<file path="src/rtl/des_round_ctrl.sv">
// Iterative DES round controller: one Feistel round per clock.
// Holds the L/R halves and the 56-bit C/D key state, sequences the round
// count and applies the per-round C/D rotation. The f-function, PC2, IP and
// IP^-1 are external and combinational.
module des_round_ctrl #(
  parameter int ROUNDS       = 16,   // 1..16; 16 for standard DES
  parameter bit ZERO_ON_IDLE = 1'b1  // 1: o_Data reads 0 while o_Valid is low
) (
  input  logic        i_Clk,
  input  logic        i_Rst_n,
  input  logic        i_Valid,
  output logic        o_Ready,
  input  logic        i_Decrypt,
  input  logic [63:0] i_Data,
  input  logic [55:0] i_Key56,
  output logic [31:0] o_FR,
  output logic [55:0] o_CD,
  input  logic [31:0] i_FOut,
  output logic [3:0]  o_Round,
  output logic        o_Busy,
  output logic        o_Valid,
  input  logic        i_Ready,
  output logic [63:0] o_Data,
  output logic [1:0]  o_State
);

  typedef enum logic [1:0] {
    S_IDLE  = 2'd0,
    S_ROUND = 2'd1,
    S_DONE  = 2'd2
  } state_t;

  localparam logic [3:0] LAST_CNT = 4'(ROUNDS - 1);

  state_t      state;
  logic [31:0] l_q;
  logic [31:0] r_q;
  logic [55:0] cd_q;
  logic [3:0]  cnt_q;
  logic        dec_q;
  logic        valid_q;
  logic        busy_q;
  logic        accept;
  logic [4:0]  next_round;

  // Rotation of one 28-bit key half ahead of 1-based round rnd.
  // Encrypt rotates left (1 or 2); decrypt walks the same schedule backwards
  // by rotating right, with no rotation before round 1.
  function automatic logic [27:0] rot_half(input logic [27:0] x,
                                           input logic [4:0]  rnd,
                                           input logic        dec);
    logic single;
    single = (rnd == 5'd1) || (rnd == 5'd2) || (rnd == 5'd9) || (rnd == 5'd16);
    if (!dec)
      rot_half = single ? {x[26:0], x[27]} : {x[25:0], x[27:26]};
    else if (rnd == 5'd1)
      rot_half = x;
    else
      rot_half = single ? {x[0], x[27:1]} : {x[1:0], x[27:2]};
  endfunction

  // C and D rotate independently.
  function automatic logic [55:0] rot_cd(input logic [55:0] cd,
                                         input logic [4:0]  rnd,
                                         input logic        dec);
    rot_cd = {rot_half(cd[55:28], rnd, dec), rot_half(cd[27:0], rnd, dec)};
  endfunction

  // Handshake: a transfer happens on a rising edge where valid and ready are
  // both high. Input side: o_Ready is high in IDLE, and in DONE when the
  // result is being consumed on the same edge (back-to-back); low in ROUND,
  // so i_Valid there is ignored. Output side: o_Valid stays high with o_Data
  // stable until the edge where i_Ready is high. o_Ready is low while reset
  // is asserted.
  assign o_Ready    = i_Rst_n & ((state == S_IDLE) | ((state == S_DONE) & i_Ready));
  assign accept     = i_Valid & o_Ready;
  assign next_round = {1'b0, cnt_q} + 5'd2;

  // Round FSM with all datapath state; L/R change only on accept or in ROUND.
  always_ff @(posedge i_Clk or negedge i_Rst_n) begin
    if (!i_Rst_n) begin
      state   <= S_IDLE;
      l_q     <= '0;
      r_q     <= '0;
      cd_q    <= '0;
      cnt_q   <= '0;
      dec_q   <= 1'b0;
      valid_q <= 1'b0;
      busy_q  <= 1'b0;
    end else if (accept) begin
      l_q     <= i_Data[63:32];
      r_q     <= i_Data[31:0];
      cd_q    <= rot_cd(i_Key56, 5'd1, i_Decrypt);
      cnt_q   <= '0;
      dec_q   <= i_Decrypt;
      valid_q <= 1'b0;
      busy_q  <= 1'b1;
      state   <= S_ROUND;
    end else begin
      case (state)
        S_ROUND: begin
          l_q <= r_q;
          r_q <= l_q ^ i_FOut;
          if (cnt_q == LAST_CNT) begin
            // CD holds after the final round; count parks at 0.
            cnt_q   <= '0;
            valid_q <= 1'b1;
            busy_q  <= 1'b0;
            state   <= S_DONE;
          end else begin
            cd_q  <= rot_cd(cd_q, next_round, dec_q);
            cnt_q <= cnt_q + 4'd1;
          end
        end
        S_DONE: begin
          if (i_Ready) begin
            valid_q <= 1'b0;
            state   <= S_IDLE;
          end
        end
        S_IDLE: begin
          state <= S_IDLE;
        end
        default: begin
          state <= S_IDLE;
        end
      endcase
    end
  end

  assign o_FR    = r_q;
  assign o_CD    = cd_q;
  assign o_Round = cnt_q;
  assign o_Busy  = busy_q;
  assign o_Valid = valid_q;
  assign o_State = state;

  // Preoutput is {R16, L16}; optionally blanked while no result is valid.
  generate
    if (ZERO_ON_IDLE) begin : g_zero_idle
      assign o_Data = valid_q ? {r_q, l_q} : 64'd0;
    end else begin : g_raw_idle
      assign o_Data = {r_q, l_q};
    end
  endgenerate

endmodule

</file>
<file path="config.mk">
export PLATFORM = asap7
export DESIGN_NAME = des_round_ctrl
export DESIGN_NICKNAME = d
export VERILOG_FILES = /design/src/rtl/des_round_ctrl.sv
export SDC_FILE = /design/constraint.sdc
export NUM_CORES = 1
export LEC_CHECK = 0
export ABC_CLOCK_PERIOD_IN_PS = 280
export BUFFER_PORTS_ARGS = -buffer_cell BUFx2_ASAP7_75t_R
export CORE_MARGIN = 1
export CORE_UTILIZATION = 49
export CORNER = TC
export CTS_CLUSTER_SIZE = 25
export DETAILED_ROUTE_END_ITERATION = 8
export PLACE_DENSITY = 0.79
export SETUP_SLACK_MARGIN = 20.0
export SKIP_CTS_REPAIR_TIMING = 1
export SYNTH_ARGS = -nofsm -noshare
export SYNTH_HDL_FRONTEND = slang
export SYNTH_SLANG_ARGS = --single-unit
</file>
<file path="constraint.sdc">
# times in ps, capacitances in fF
create_clock -name i_Clk -period 280 [get_ports i_Clk]
set_input_delay 56 -clock i_Clk [delete_from_list [all_inputs] [get_ports i_Clk]]
set_output_delay 56 -clock i_Clk [all_outputs]
set_load 1 [all_outputs]
</file>
==> summary.md, run 1 <==
| Metric | Value |
|---|---|
| Fin. max-slew vios | `0` |
| Leakage | `175 nW` |
| Largest family of logic cells by synthesized area | `compound AO/OA/AOI/OAI gates` |
| WL per Instance | `2.59 um` |
| Fraction of layout cells with a size suffix above 1 | `0.492` |
| Crit. Startpoint | `o_Round[2]` |
| Dpl hpwl | `3130 um` |
| Reg2reg setup slack | `-46 ps` |
| Fillers | `1413` |
| Failing checks | `negative setup slack` |
| Slack of the critical path | `-45.7 ps` |
| Sink Count | `129` |
| Least-Margin Pin Slew | `246 ps` |
| Initial DRC count | `591` |
| Die X-Extent | `19.3 um` |
| Final Hold Viols | `0` |
| Worst setup SP type | `register` |
| R2R Path Start | `o_Round[2]` |
| YS warnings | `1` |
| Largest net degree at the start of global routing | `70` |
| Core Region | `294 um2` |
| Num rows | `63` |
| Mapped Area | `147 um2` |
| Max_slew headroom | `0.230` |
| Die height | `19.3 um` |
| Total wire length | `4950 um` |
| Crit path kind | `register to register` |
| Syn avg cell area | `0.125 um2` |
| Vias in the first global route | `12400` |
| PD cells | `30500 nW/um2` |
| R2R depth | `8` |
| Ant diodes | `0` |
| Global route total overflow | `0` |
| Main flop type after synthesis | `DFFASRHQNx1` |
| Asr flop ratio synth | `1.00` |
| Nets | `1931` |
| End point of the critical path | `o_CD[31]` |
| CTS root buf | `BUFx4` |
| Final GP Congestion | `0.614` |
| GRT Total Usage | `0.136` |
| CTS H-tree lvls | `4` |
| Cells after DPL | `1712` |
| Synth-to-Final Area Change | `41.8%` |
| Max Freq | `3.07 GHz` |
| Mapped Cells | `1180` |
| CTS Buf Count | `17` |
| Antenna viol nets, final | `0` |
| Adder-Cell Fraction of Synth Area | `0.000892` |
| Worst hold start | `i_Data[59]` |
| Fin crit period | `326 ps` |
| Final setup violation count | `137` |
| Io pins | `318` |
| Worst clock skew | `7.27 ps` |
| Post-synthesis compound-gate area fraction | `0.304` |
| Simple-gate share of the synthesized area | `0.217` |
| Outcome | `complete, but fails checks` |
| Worst hold path class | `primary input to register` |
| Req. time, crit path | `343 ps` |
| Crit-path max FO | `12` |
| Post-synthesis xor/xnor area fraction | `0.0360` |
| Yosys reg bits | `129` |
| Worst-path clk slew | `17 ps` |
| DR vias/cell | `7.93` |
| Seq/Total Area, Yosys | `0.332` |
| Pre-CTS WS | `-44.2 ps` |
| Arrival time worst endpoint | `388 ps` |
| Initial core utilization | `0.501` |
| Max-cap violations | `0` |
| Crit end category | `register` |
| Final worst path period share | `1.16` |
| Via count | `15200` |
| Count of different cell masters after synthesis | `32` |
| Final non-filler cell total | `1913` |
| CTS Buffer Depth | `2` |
| DR DRC count | `0` |
| Input/output buffers | `317` |
| CTS tree | `built` |
| First-pass DRT Iterations | `5` |
| Hold slack final | `5.00 ps` |
| Die ar. | `374 um2` |
| Worst VDD drop | `11100 uV` |
| Reg-to-reg endpoint | `o_CD[31]` |
| RSZ-0062 raised after global routing | `true` |
| First-pass GRT wire length | `6470 um` |
| Clock latency on the worst-skew pair | `87 ps` |
-- cell usage after synthesis (all sizes together), types with 37 or more instances --
cell	number	share of area
NOR2	66	0.039
AO32	37	0.029
AO221	49	0.049
INV	159	0.047
OA211	60	0.048
NAND2	62	0.037
OR3	104	0.062
DFFASRHQN	129	0.33
OA21	111	0.077
AO21	57	0.034
AND3	121	0.072
BUF	117	0.063
-- cells by family (layout without fill, tap and decap cells) --
kind of cell | count (synthesis) | after routing
flip-flops | 129 | 129
buffers and inverters | 276 | 754
adder cells (fa/ha/maj) | 1 | 2
XOR/XNOR | 33 | 33
other | 1 | 129
AND/OR/NAND/NOR | 363 | 363
AO/OA/AOI/OAI | 377 | 377
-- worst min-delay path by stage --
stage | end | slack [ps] | cells after the start
after detailed placement | o_CD[24] | 66 | 1
final | l_q[27] | 5 | 3
after CTS | o_FR[28] | -9 | 2
after floorplan | dec_q | 35 | 0
after global placement | o_CD[24] | 65 | 1
after global routing | l_q[27] | 1 | 3
-- cell usage in the layout, fill, tap and decap left out, types with 3 or more instances in the layout --
cell type	count
BUFx10	23
BUFx4	5
OR3x1	101
INVx5	3
BUFx6f	48
DFFASRHQNx1	129
AOI221x1	26
TIEHIx1	129
OR3x2	3
AO22x1	3
INVx1	135
BUFx2	272
AO21x1	54
BUFx4f	3
INVx3	7
OA211x2	60
OA21x2	111
NOR2x1	29
AO32x1	37
BUFx12f	17
AO21x2	3
BUFx16f	5
AND3x1	120
NAND2x1	60
AO221x1	49
AOI21x1	29
BUFx3	210
INVx2	20
AND2x2	5
NOR2x2	37
XNOR2x2	33
-- layer usage --
layer	global-route usage	wire (um)	share of wire
M7	0	0	0
M6	0	2	0.00040
M5	0.0377	260	0.053
M4	0.0611	926	0.19
M3	0.261	2340	0.47
M2	0.309	1420	0.29
-- power by group --
group | switching, W | internal (W)
Clock | 0.000248 | 0.000337
Combinational | 0.00198 | 0.00245
Sequential | 0.000322 | 0.00102
Total | 0.00255 | 0.00381
-- state kept, by name (all words and copies together) (netlist names) --
signal,cells
o_State,2
o_FR,32
dec_q,1
o_Round,4
o_CD,56
l_q,32
o_Busy,1
o_Valid,1
-- area by class of cell --
class | count | area, um2 | share of cell area
multi-input combinational | 775 | 84.6 | 0.406
timing repair buffer | 563 | 53.1 | 0.254
sequential | 129 | 48.9 | 0.234
inverter | 159 | 7.44 | 0.0356
tie | 129 | 5.64 | 0.0271
clock buffer | 22 | 4.36 | 0.0209
tap | 126 | 3.67 | 0.0176
clock inverter | 10 | 0.860 | 0.00412
-- per-stage QoR --
step / total power [W] / instance area (um2) / util / setup TNS [ps]
finish: 0.00635 / 209 / 0.710 / -3844
detailed placement: 0.00490 / 179 / 0.609 / -4360
CTS: 0.00548 / 184 / 0.627 / -4248
floorplan: 0.00410 / 153 / - / -1406
global placement: 0.00486 / 179 / 0.609 / -4009
global route: 0.00652 / 209 / 0.710 / -4817
-- critical path, stage by stage, from the launching register on --
cell         delay [ps]
DFFASRHQNx1          61
BUFx3                28
OR2x2                26
OR3x2                49
BUFx6f               30
AND3x1               23
OR3x1                30
OA211x2              40
AOI21x1              14
Note: power is estimated with default switching activity, not from simulation.
==> run 2, diff against run 1 <==
--- a/config.mk
+++ b/config.mk
@@ -7,6 +7,7 @@
 export LEC_CHECK = 0
 export ABC_CLOCK_PERIOD_IN_PS = 280
 export BUFFER_PORTS_ARGS = -buffer_cell BUFx2_ASAP7_75t_R
+export CORE_ASPECT_RATIO = 1.25
 export CORE_MARGIN = 1
 export CORE_UTILIZATION = 49
 export CORNER = TC
==> constraint.sdc (replaced) <==
# times in ps, capacitances in fF
create_clock -name i_Clk -period 280 [get_ports i_Clk]
set_input_delay 14 -clock i_Clk [delete_from_list [all_inputs] [get_ports i_Clk]]
set_output_delay 14 -clock i_Clk [all_outputs]
set_load 1 [all_outputs]
==> run 2 against run 1 <==
Effect of this change: the flow still finishes with violations (negative setup slack); first-iteration DRC count shrank 14%; worst hold slack got worse by 3.0 ps; power shrank 1.1%; final area up 7.1%; combinational power down 4%; clock power down 2%; cell count grew 12%; clock skew fell by 1.1 ps; via count up 9.1%; maximum frequency is 1.0% higher; worst setup slack better by 3.2 ps; critical endpoint is now o_CD[2]; highest routed layer is now M5.
==> summary.md, run 2 (synthesis gave the netlist of run 1 again) <==
| Metric | Value |
|---|---|
| Outcome | `complete, but fails checks` |
| Failing checks | `negative setup slack` |
| Fillers | `1219` |
| Worst clock skew | `6.14 ps` |
| Die ar. | `374 um2` |
| WL per Instance | `2.61 um` |
| Crit path cell chain | `BUFx3 > INVx2 > OR3x2 > BUFx6f > AND3x1 > OR3x1 > OA211x2 > AOI21x1` |
| Least-Margin Pin Slew | `221 ps` |
| Arrival time worst endpoint | `385 ps` |
| Crit-path slowest cell | `DFFASRHQNx1` |
| Initial core utilization | `0.497` |
| Initial DRC count | `510` |
| Worst-path clk slew | `16 ps` |
| Leading cell type in the layout, fill and taps excluded | `BUFx2` |
| Crit end category | `register` |
| Antenna viol nets, final | `0` |
| Sink Count | `129` |
| Max_slew headroom | `0.310` |
| Req. time, crit path | `343 ps` |
| Most frequent cells in the layout | `BUFx2 (585), INVx1 (150), DFFASRHQNx1 (129), TIEHIx1 (129), AND3x1 (121)` |
| Die height | `21.4 um` |
| CTS tree | `built` |
| Max reg flops | `56` |
| Reg-to-reg endpoint | `o_CD[2]` |
| CP Buf/Inv Count | `3` |
| Die X-Extent | `17.5 um` |
| Core Region | `296 um2` |
| Final GP Congestion | `0.597` |
| Largest net degree at the start of global routing | `131` |
| DR vias/cell | `7.73` |
| Max Freq | `3.10 GHz` |
| PD cells | `28100 nW/um2` |
| RSZ-0062 raised after global routing | `true` |
| Final Hold Viols | `0` |
| Slowest cell delay on critical path | `76 ps` |
| R2R depth | `8` |
| Input/output buffers | `317` |
| Crit-path max FO | `13` |
| Leakage | `184 nW` |
| Clock latency on the worst-skew pair | `86 ps` |
| Max-cap violations | `0` |
| Worst hold path class | `primary input to register` |
| CTS root buf | `BUFx4` |
| GRT Total Usage | `0.132` |
| Final setup violation count | `138` |
| Fraction of layout cells with a size suffix above 1 | `0.547` |
| Num rows | `71` |
| First-pass DRT Iterations | `4` |
| Worst VDD drop | `11200 uV` |
| Crit. path cell count | `8` |
| Total wire length | `5590 um` |
| First-pass GRT wire length | `6410 um` |
| Cells after DPL | `1719` |
| Nets | `2142` |
| Reg2reg setup slack | `-43 ps` |
| Crit. Startpoint | `o_Round[0]` |
| CTS Buffer Depth | `2` |
| Slack of the critical path | `-42.5 ps` |
| M2 wire length | `1500 um` |
| Crit path kind | `register to register` |
| Via count | `16500` |
| Pre-CTS WS | `-34.7 ps` |
| End point of the critical path | `o_CD[2]` |
| Fin. max-slew vios | `0` |
| CTS H-tree lvls | `4` |
| Routed wl M4 | `931 um` |
| Io pins | `318` |
| Vias in the first global route | `12700` |
| CTS Buf Count | `17` |
| Dpl hpwl | `3040 um` |
| Synth-to-Final Area Change | `51.8%` |
| DR DRC count | `0` |
| Top delay family on crit path | `simple AND/OR/NAND/NOR gates` |
| Final non-filler cell total | `2140` |
| DR WL M3 | `2890 um` |
| Ant diodes | `0` |
| Global route total overflow | `0` |
| Final worst path period share | `1.15` |
| Worst setup SP type | `register` |
| Fin crit period | `323 ps` |
| R2R Path Start | `o_Round[0]` |
## run 2: cell types whose count changed in the layout (fill, tap and decap cells not counted), moves of 2 or more
| cell | delta |
|---|---|
| BUFx2 | +313 |
| BUFx3 | -98 |
| NOR2x1 | -21 |
| NOR2x2 | +21 |
| INVx1 | +15 |
| INVx2 | -14 |
| INVx3 | -5 |
| BUFx12f | -3 |
| INVx4 | +3 |
| BUFx10 | -2 |
| BUFx4 | -2 |
| BUFx8 | +2 |
## run 2: worst min-delay path by stage
stage          slack [ps]  endpoint        from  cells past startpoint
2_1_floorplan          -7     dec_q     i_Rst_n                      0
3_3_place_gp           41  o_FR[23]  i_Data[23]                      2
3_5_place_dp           41   o_FR[7]   i_Data[7]                      2
4_1_cts               -51   o_FR[9]   i_Data[9]                      2
5_1_grt              0.06  o_FR[21]  i_Data[21]                      5
6_report                2     dec_q   i_Decrypt                      4
## run 2: layer usage
layer	track usage	part of all wire	up-vias
M7	0	0	-
M6	0	0	0
M5	0.0303	0.049	0
M4	0.0618	0.17	323
M3	0.281	0.52	2017
M2	0.269	0.27	8544
M1	-	-	5658
## run 2: worst min-delay path: cells and delay by family
family	cells	cell delay (ps)
compound gates	1	15
buf+inv	3	66
## run 2: final cells by class
type                            instances  area [um2]  share of cell area
Timing Repair Buffer                  773        66.5               0.298
Sequential cell                       129        48.9               0.219
Clock buffer                           20        3.85              0.0172
Inverter                              159        7.16              0.0320
Tap cell                              142        4.14              0.0185
Multi-Input combinational cell        776        85.8               0.384
Clock inverter                         12        1.41             0.00633
Tie cell                              129        5.64              0.0253
## run 2: power by group
group / leakage, nW / switching, W / internal (W)
registers: 23.1 / 0.000437 / 0.00102
logic: 154 / 0.00193 / 0.00232
clock network: 7.21 / 0.000266 / 0.000308
## run 2: per-stage QoR
step           setup TNS, ps  cell area [um2]  hold slack (ps)   util  total power, W
2_1_floorplan          -1406              153            -7.16      -         0.00410
3_3_place_gp           -1183              179             41.2  0.603         0.00481
3_5_place_dp           -1388              179             41.3  0.603         0.00485
4_1_cts                -1465              184            -51.4  0.621         0.00541
5_1_grt                -3716              223           0.0592  0.755         0.00642
6_report               -3043              223             1.97  0.755         0.00628
==> run 3, diff against run 2 <==
--- a/config.mk
+++ b/config.mk
@@ -5,15 +5,16 @@
 export SDC_FILE = /design/constraint.sdc
 export NUM_CORES = 1
 export LEC_CHECK = 0
+export ABC_AREA = 1
 export ABC_CLOCK_PERIOD_IN_PS = 280
 export BUFFER_PORTS_ARGS = -buffer_cell BUFx2_ASAP7_75t_R
 export CORE_ASPECT_RATIO = 1.25
 export CORE_MARGIN = 1
-export CORE_UTILIZATION = 49
+export CORE_UTILIZATION = 50
 export CORNER = TC
 export CTS_CLUSTER_SIZE = 25
 export DETAILED_ROUTE_END_ITERATION = 8
-export PLACE_DENSITY = 0.79
+export PLACE_DENSITY = 0.8
 export SETUP_SLACK_MARGIN = 20.0
 export SKIP_CTS_REPAIR_TIMING = 1
 export SYNTH_ARGS = -nofsm -noshare
==> run 3 against run 2 <==
Effect of this change: the flow still finishes with violations (negative setup slack); area after synthesis increased by 6.4%; sequential power is 12% lower; worst hold slack better by 1.8 ps; wire length shrank 9.8%; global-route usage shrank 1.1 points; worst setup slack better by 25 ps; largest cell class unchanged; largest power group unchanged.
==> summary.md, run 3 <==
| Metric | Value |
|---|---|
| Io pins | `318` |
| Least-Margin Pin Slew | `255 ps` |
| Num rows | `72` |
| Crit path cell chain | `NAND2x2 > NOR2x2 > NAND2x2 > INVx3 > BUFx6f > NOR2x2 > BUFx6f > BUFx12f > OAI21x1 > AOI21x1` |
| Final setup violation count | `58` |
| Worst hold start | `i_Key56[2]` |
| Global route hottest layer | `M2` |
| Fraction of layout cells with a size suffix above 1 | `0.461` |
| Multi-input logic area | `97.2 um2` |
| Outcome | `complete, but fails checks` |
| DR vias/cell | `7.09` |
| Adder-Cell Fraction of Synth Area | `0` |
| Die height | `21.8 um` |
| Hold path depth | `7` |
| WL per Instance | `2.31 um` |
| Top-count cell post-synth | `NAND2x1` |
| Ant diodes | `0` |
| Commonest cells post-synth | `NAND2x1 (198), INVx1 (161), NOR2x1 (139)` |
| Input/output buffers | `317` |
| Max-cap violations | `0` |
| Cells after DPL | `1822` |
| Post-route setup TNS | `-732 ps` |
| Worst clock skew | `5.45 ps` |
| Leakage | `178 nW` |
| Yosys top cell area share | `0.312` |
| Cell taking the most area after synthesis | `DFFASRHQNx1` |
| Leading cell type in the layout, fill and taps excluded | `BUFx2` |
| Total wire length | `5040 um` |
| Fin crit period | `297 ps` |
| Reg-to-reg endpoint | `o_CD[11]` |
| Asr flop ratio synth | `1.00` |
| Antenna viol nets, final | `0` |
| Register Area | `48.9 um2` |
| Main flop type after synthesis | `DFFASRHQNx1` |
| Mapped Cells | `1279` |
| Slowest cell delay on critical path | `74 ps` |
| CTS H-tree lvls | `4` |
| Worst VDD drop | `12300 uV` |
| Post-synthesis compound-gate area fraction | `0.258` |
| First-pass GRT wire length | `6190 um` |
| Reg2reg setup slack | `-17 ps` |
| R2R depth | `10` |
| Worst hold path class | `primary input to register` |
| YS warnings | `1` |
| Clock latency on the worst-skew pair | `87 ps` |
| Initial core utilization | `0.511` |
| Nets | `2183` |
| PD cells | `27300 nW/um2` |
| First-pass DRT Iterations | `7` |
| Largest family of logic cells by synthesized area | `simple AND/OR/NAND/NOR gates` |
| Die ar. | `388 um2` |
| M4 GRT Util | `0.0426` |
| Final Hold Viols | `0` |
| Crit-path max FO | `8` |
| Via count | `15500` |
| Worst setup SP type | `register` |
| Sink Count | `129` |
| Dpl hpwl | `2990 um` |
| Crit end category | `register` |
| Worst Hold Path EP | `o_CD[3]` |
| Slack of the critical path | `-17.2 ps` |
| Core Region | `307 um2` |
| Mapped Area | `157 um2` |
| Area contributors post-synth | `DFFASRHQNx1 (31%), NAND2x1 (11%), AOI21x1 (8.3%)` |
| Crit path kind | `register to register` |
| Largest net degree at the start of global routing | `66` |
| Post-synthesis xor/xnor area fraction | `0.0348` |
| Fillers | `1284` |
| Final total power | `0.00623 W` |
| Vias in the first global route | `12000` |
| Core Util, Final | `0.745` |
| Max reg flops | `56` |
| Initial DRC count | `282` |
| Yosys reg bits | `129` |
| Arrival time worst endpoint | `362 ps` |
| GR Util M2 | `0.280` |
| Req. time, crit path | `345 ps` |
| Die X-Extent | `17.8 um` |
| Seq/Total Area, Yosys | `0.312` |
| CTS Buffer Depth | `2` |
| Max Freq | `3.36 GHz` |
| Count of different cell masters after synthesis | `24` |
| Pre-CTS WS | `-9.90 ps` |
| Final non-filler cell total | `2183` |
| Global route total overflow | `0` |
| Fin. max-slew vios | `0` |
| Most frequent cells in the layout | `BUFx2 (550), NAND2x1 (175), INVx1 (158), DFFASRHQNx1 (129), TIEHIx1 (129)` |
| R2R Path Start | `o_State[0]` |
| Max_slew headroom | `0.202` |
| Final worst path period share | `1.06` |
| Failing checks | `negative setup slack` |
| CTS Buf Count | `17` |
| Crit-path slowest cell | `DFFASRHQNx1` |
| Synth-to-Final Area Change | `45.9%` |
| GRT Total Usage | `0.121` |
| CTS root buf | `BUFx4` |
| M3 Use GR | `0.239` |
| Worst-path clk slew | `16 ps` |
| DR DRC count | `0` |
| CTS tree | `built` |
| Syn avg cell area | `0.122 um2` |
| Simple-gate share of the synthesized area | `0.296` |
| Final GP Congestion | `0.557` |
| RSZ-0062 raised after global routing | `true` |
run 3: changes by cell type in the layout (fill, tap and decap cells not counted), sizes merged, moves of 17 or more:
| cell | change |
|---|---|
| NAND2 | +138 |
| OA21 | -108 |
| OR3 | -104 |
| OAI21 | +85 |
| AND3 | -84 |
| AOI21 | +83 |
| NOR2 | +77 |
| BUF | -70 |
| AND2 | +65 |
| OA211 | -60 |
| NAND3 | +39 |
| AO21 | +38 |
| AOI221 | -26 |
| AO221 | -17 |
run 3: critical path, delay by kind of cell (launching register included):
kind	cells	cell delay, ps
flip-flops	1	74
buffers and inverters	4	81
AND/OR/NAND/NOR	4	83
AO/OA/AOI/OAI	2	29
run 3: metrics by stage:
stage / cell area, um2 / hold WS [ps]
after CTS: 193 / -77.0
after global placement: 188 / 16.3
after floorplan: 164 / -7.16
final: 229 / 3.77
after global routing: 229 / -0.221
after detailed placement: 188 / 16.3
run 3: worst max-delay path by stage:
stage,from,end,slack (ps),cells past startpoint
after floorplan,o_State[1],o_CD[55],9,9
after global placement,o_State[0],o_CD[3],-8,8
after detailed placement,o_State[0],o_CD[0],-10,8
after CTS,o_State[0],o_Ready,-15,4
after global routing,o_State[0],o_CD[11],-25,10
final,o_State[0],o_CD[11],-17,10
run 3: cell type report:
| type | count | area share |
|---|---|---|
| Inverter | 164 | 0.0322 |
| Tap cell | 144 | 0.0184 |
| Timing Repair Buffer | 697 | 0.262 |
| Tie cell | 129 | 0.0247 |
| Sequential cell | 129 | 0.214 |
| Multi-Input combinational cell | 888 | 0.426 |
| Clock inverter | 6 | 0.00217 |
| Clock buffer | 26 | 0.0208 |
run 3: layer usage:
metal	vias to the layer above	routed length, um
M1	5519	-
M2	8053	1490
M3	1713	2510
M4	191	875
M5	0	170
M6	0	0
M7	-	0
run 3: cell families after synthesis:
family	Yosys count
AND/OR/NAND/NOR	492
AO/OA/AOI/OAI	362
buffers and inverters	261
flip-flops	129
XOR/XNOR	34
other	1
run 3: report_power, final:
group	leakage, nW	switching, W	internal (W)
sequential	22.8	0.000273	0.00101
combinational	148	0.00247	0.00190
clock	7.50	0.000233	0.000352
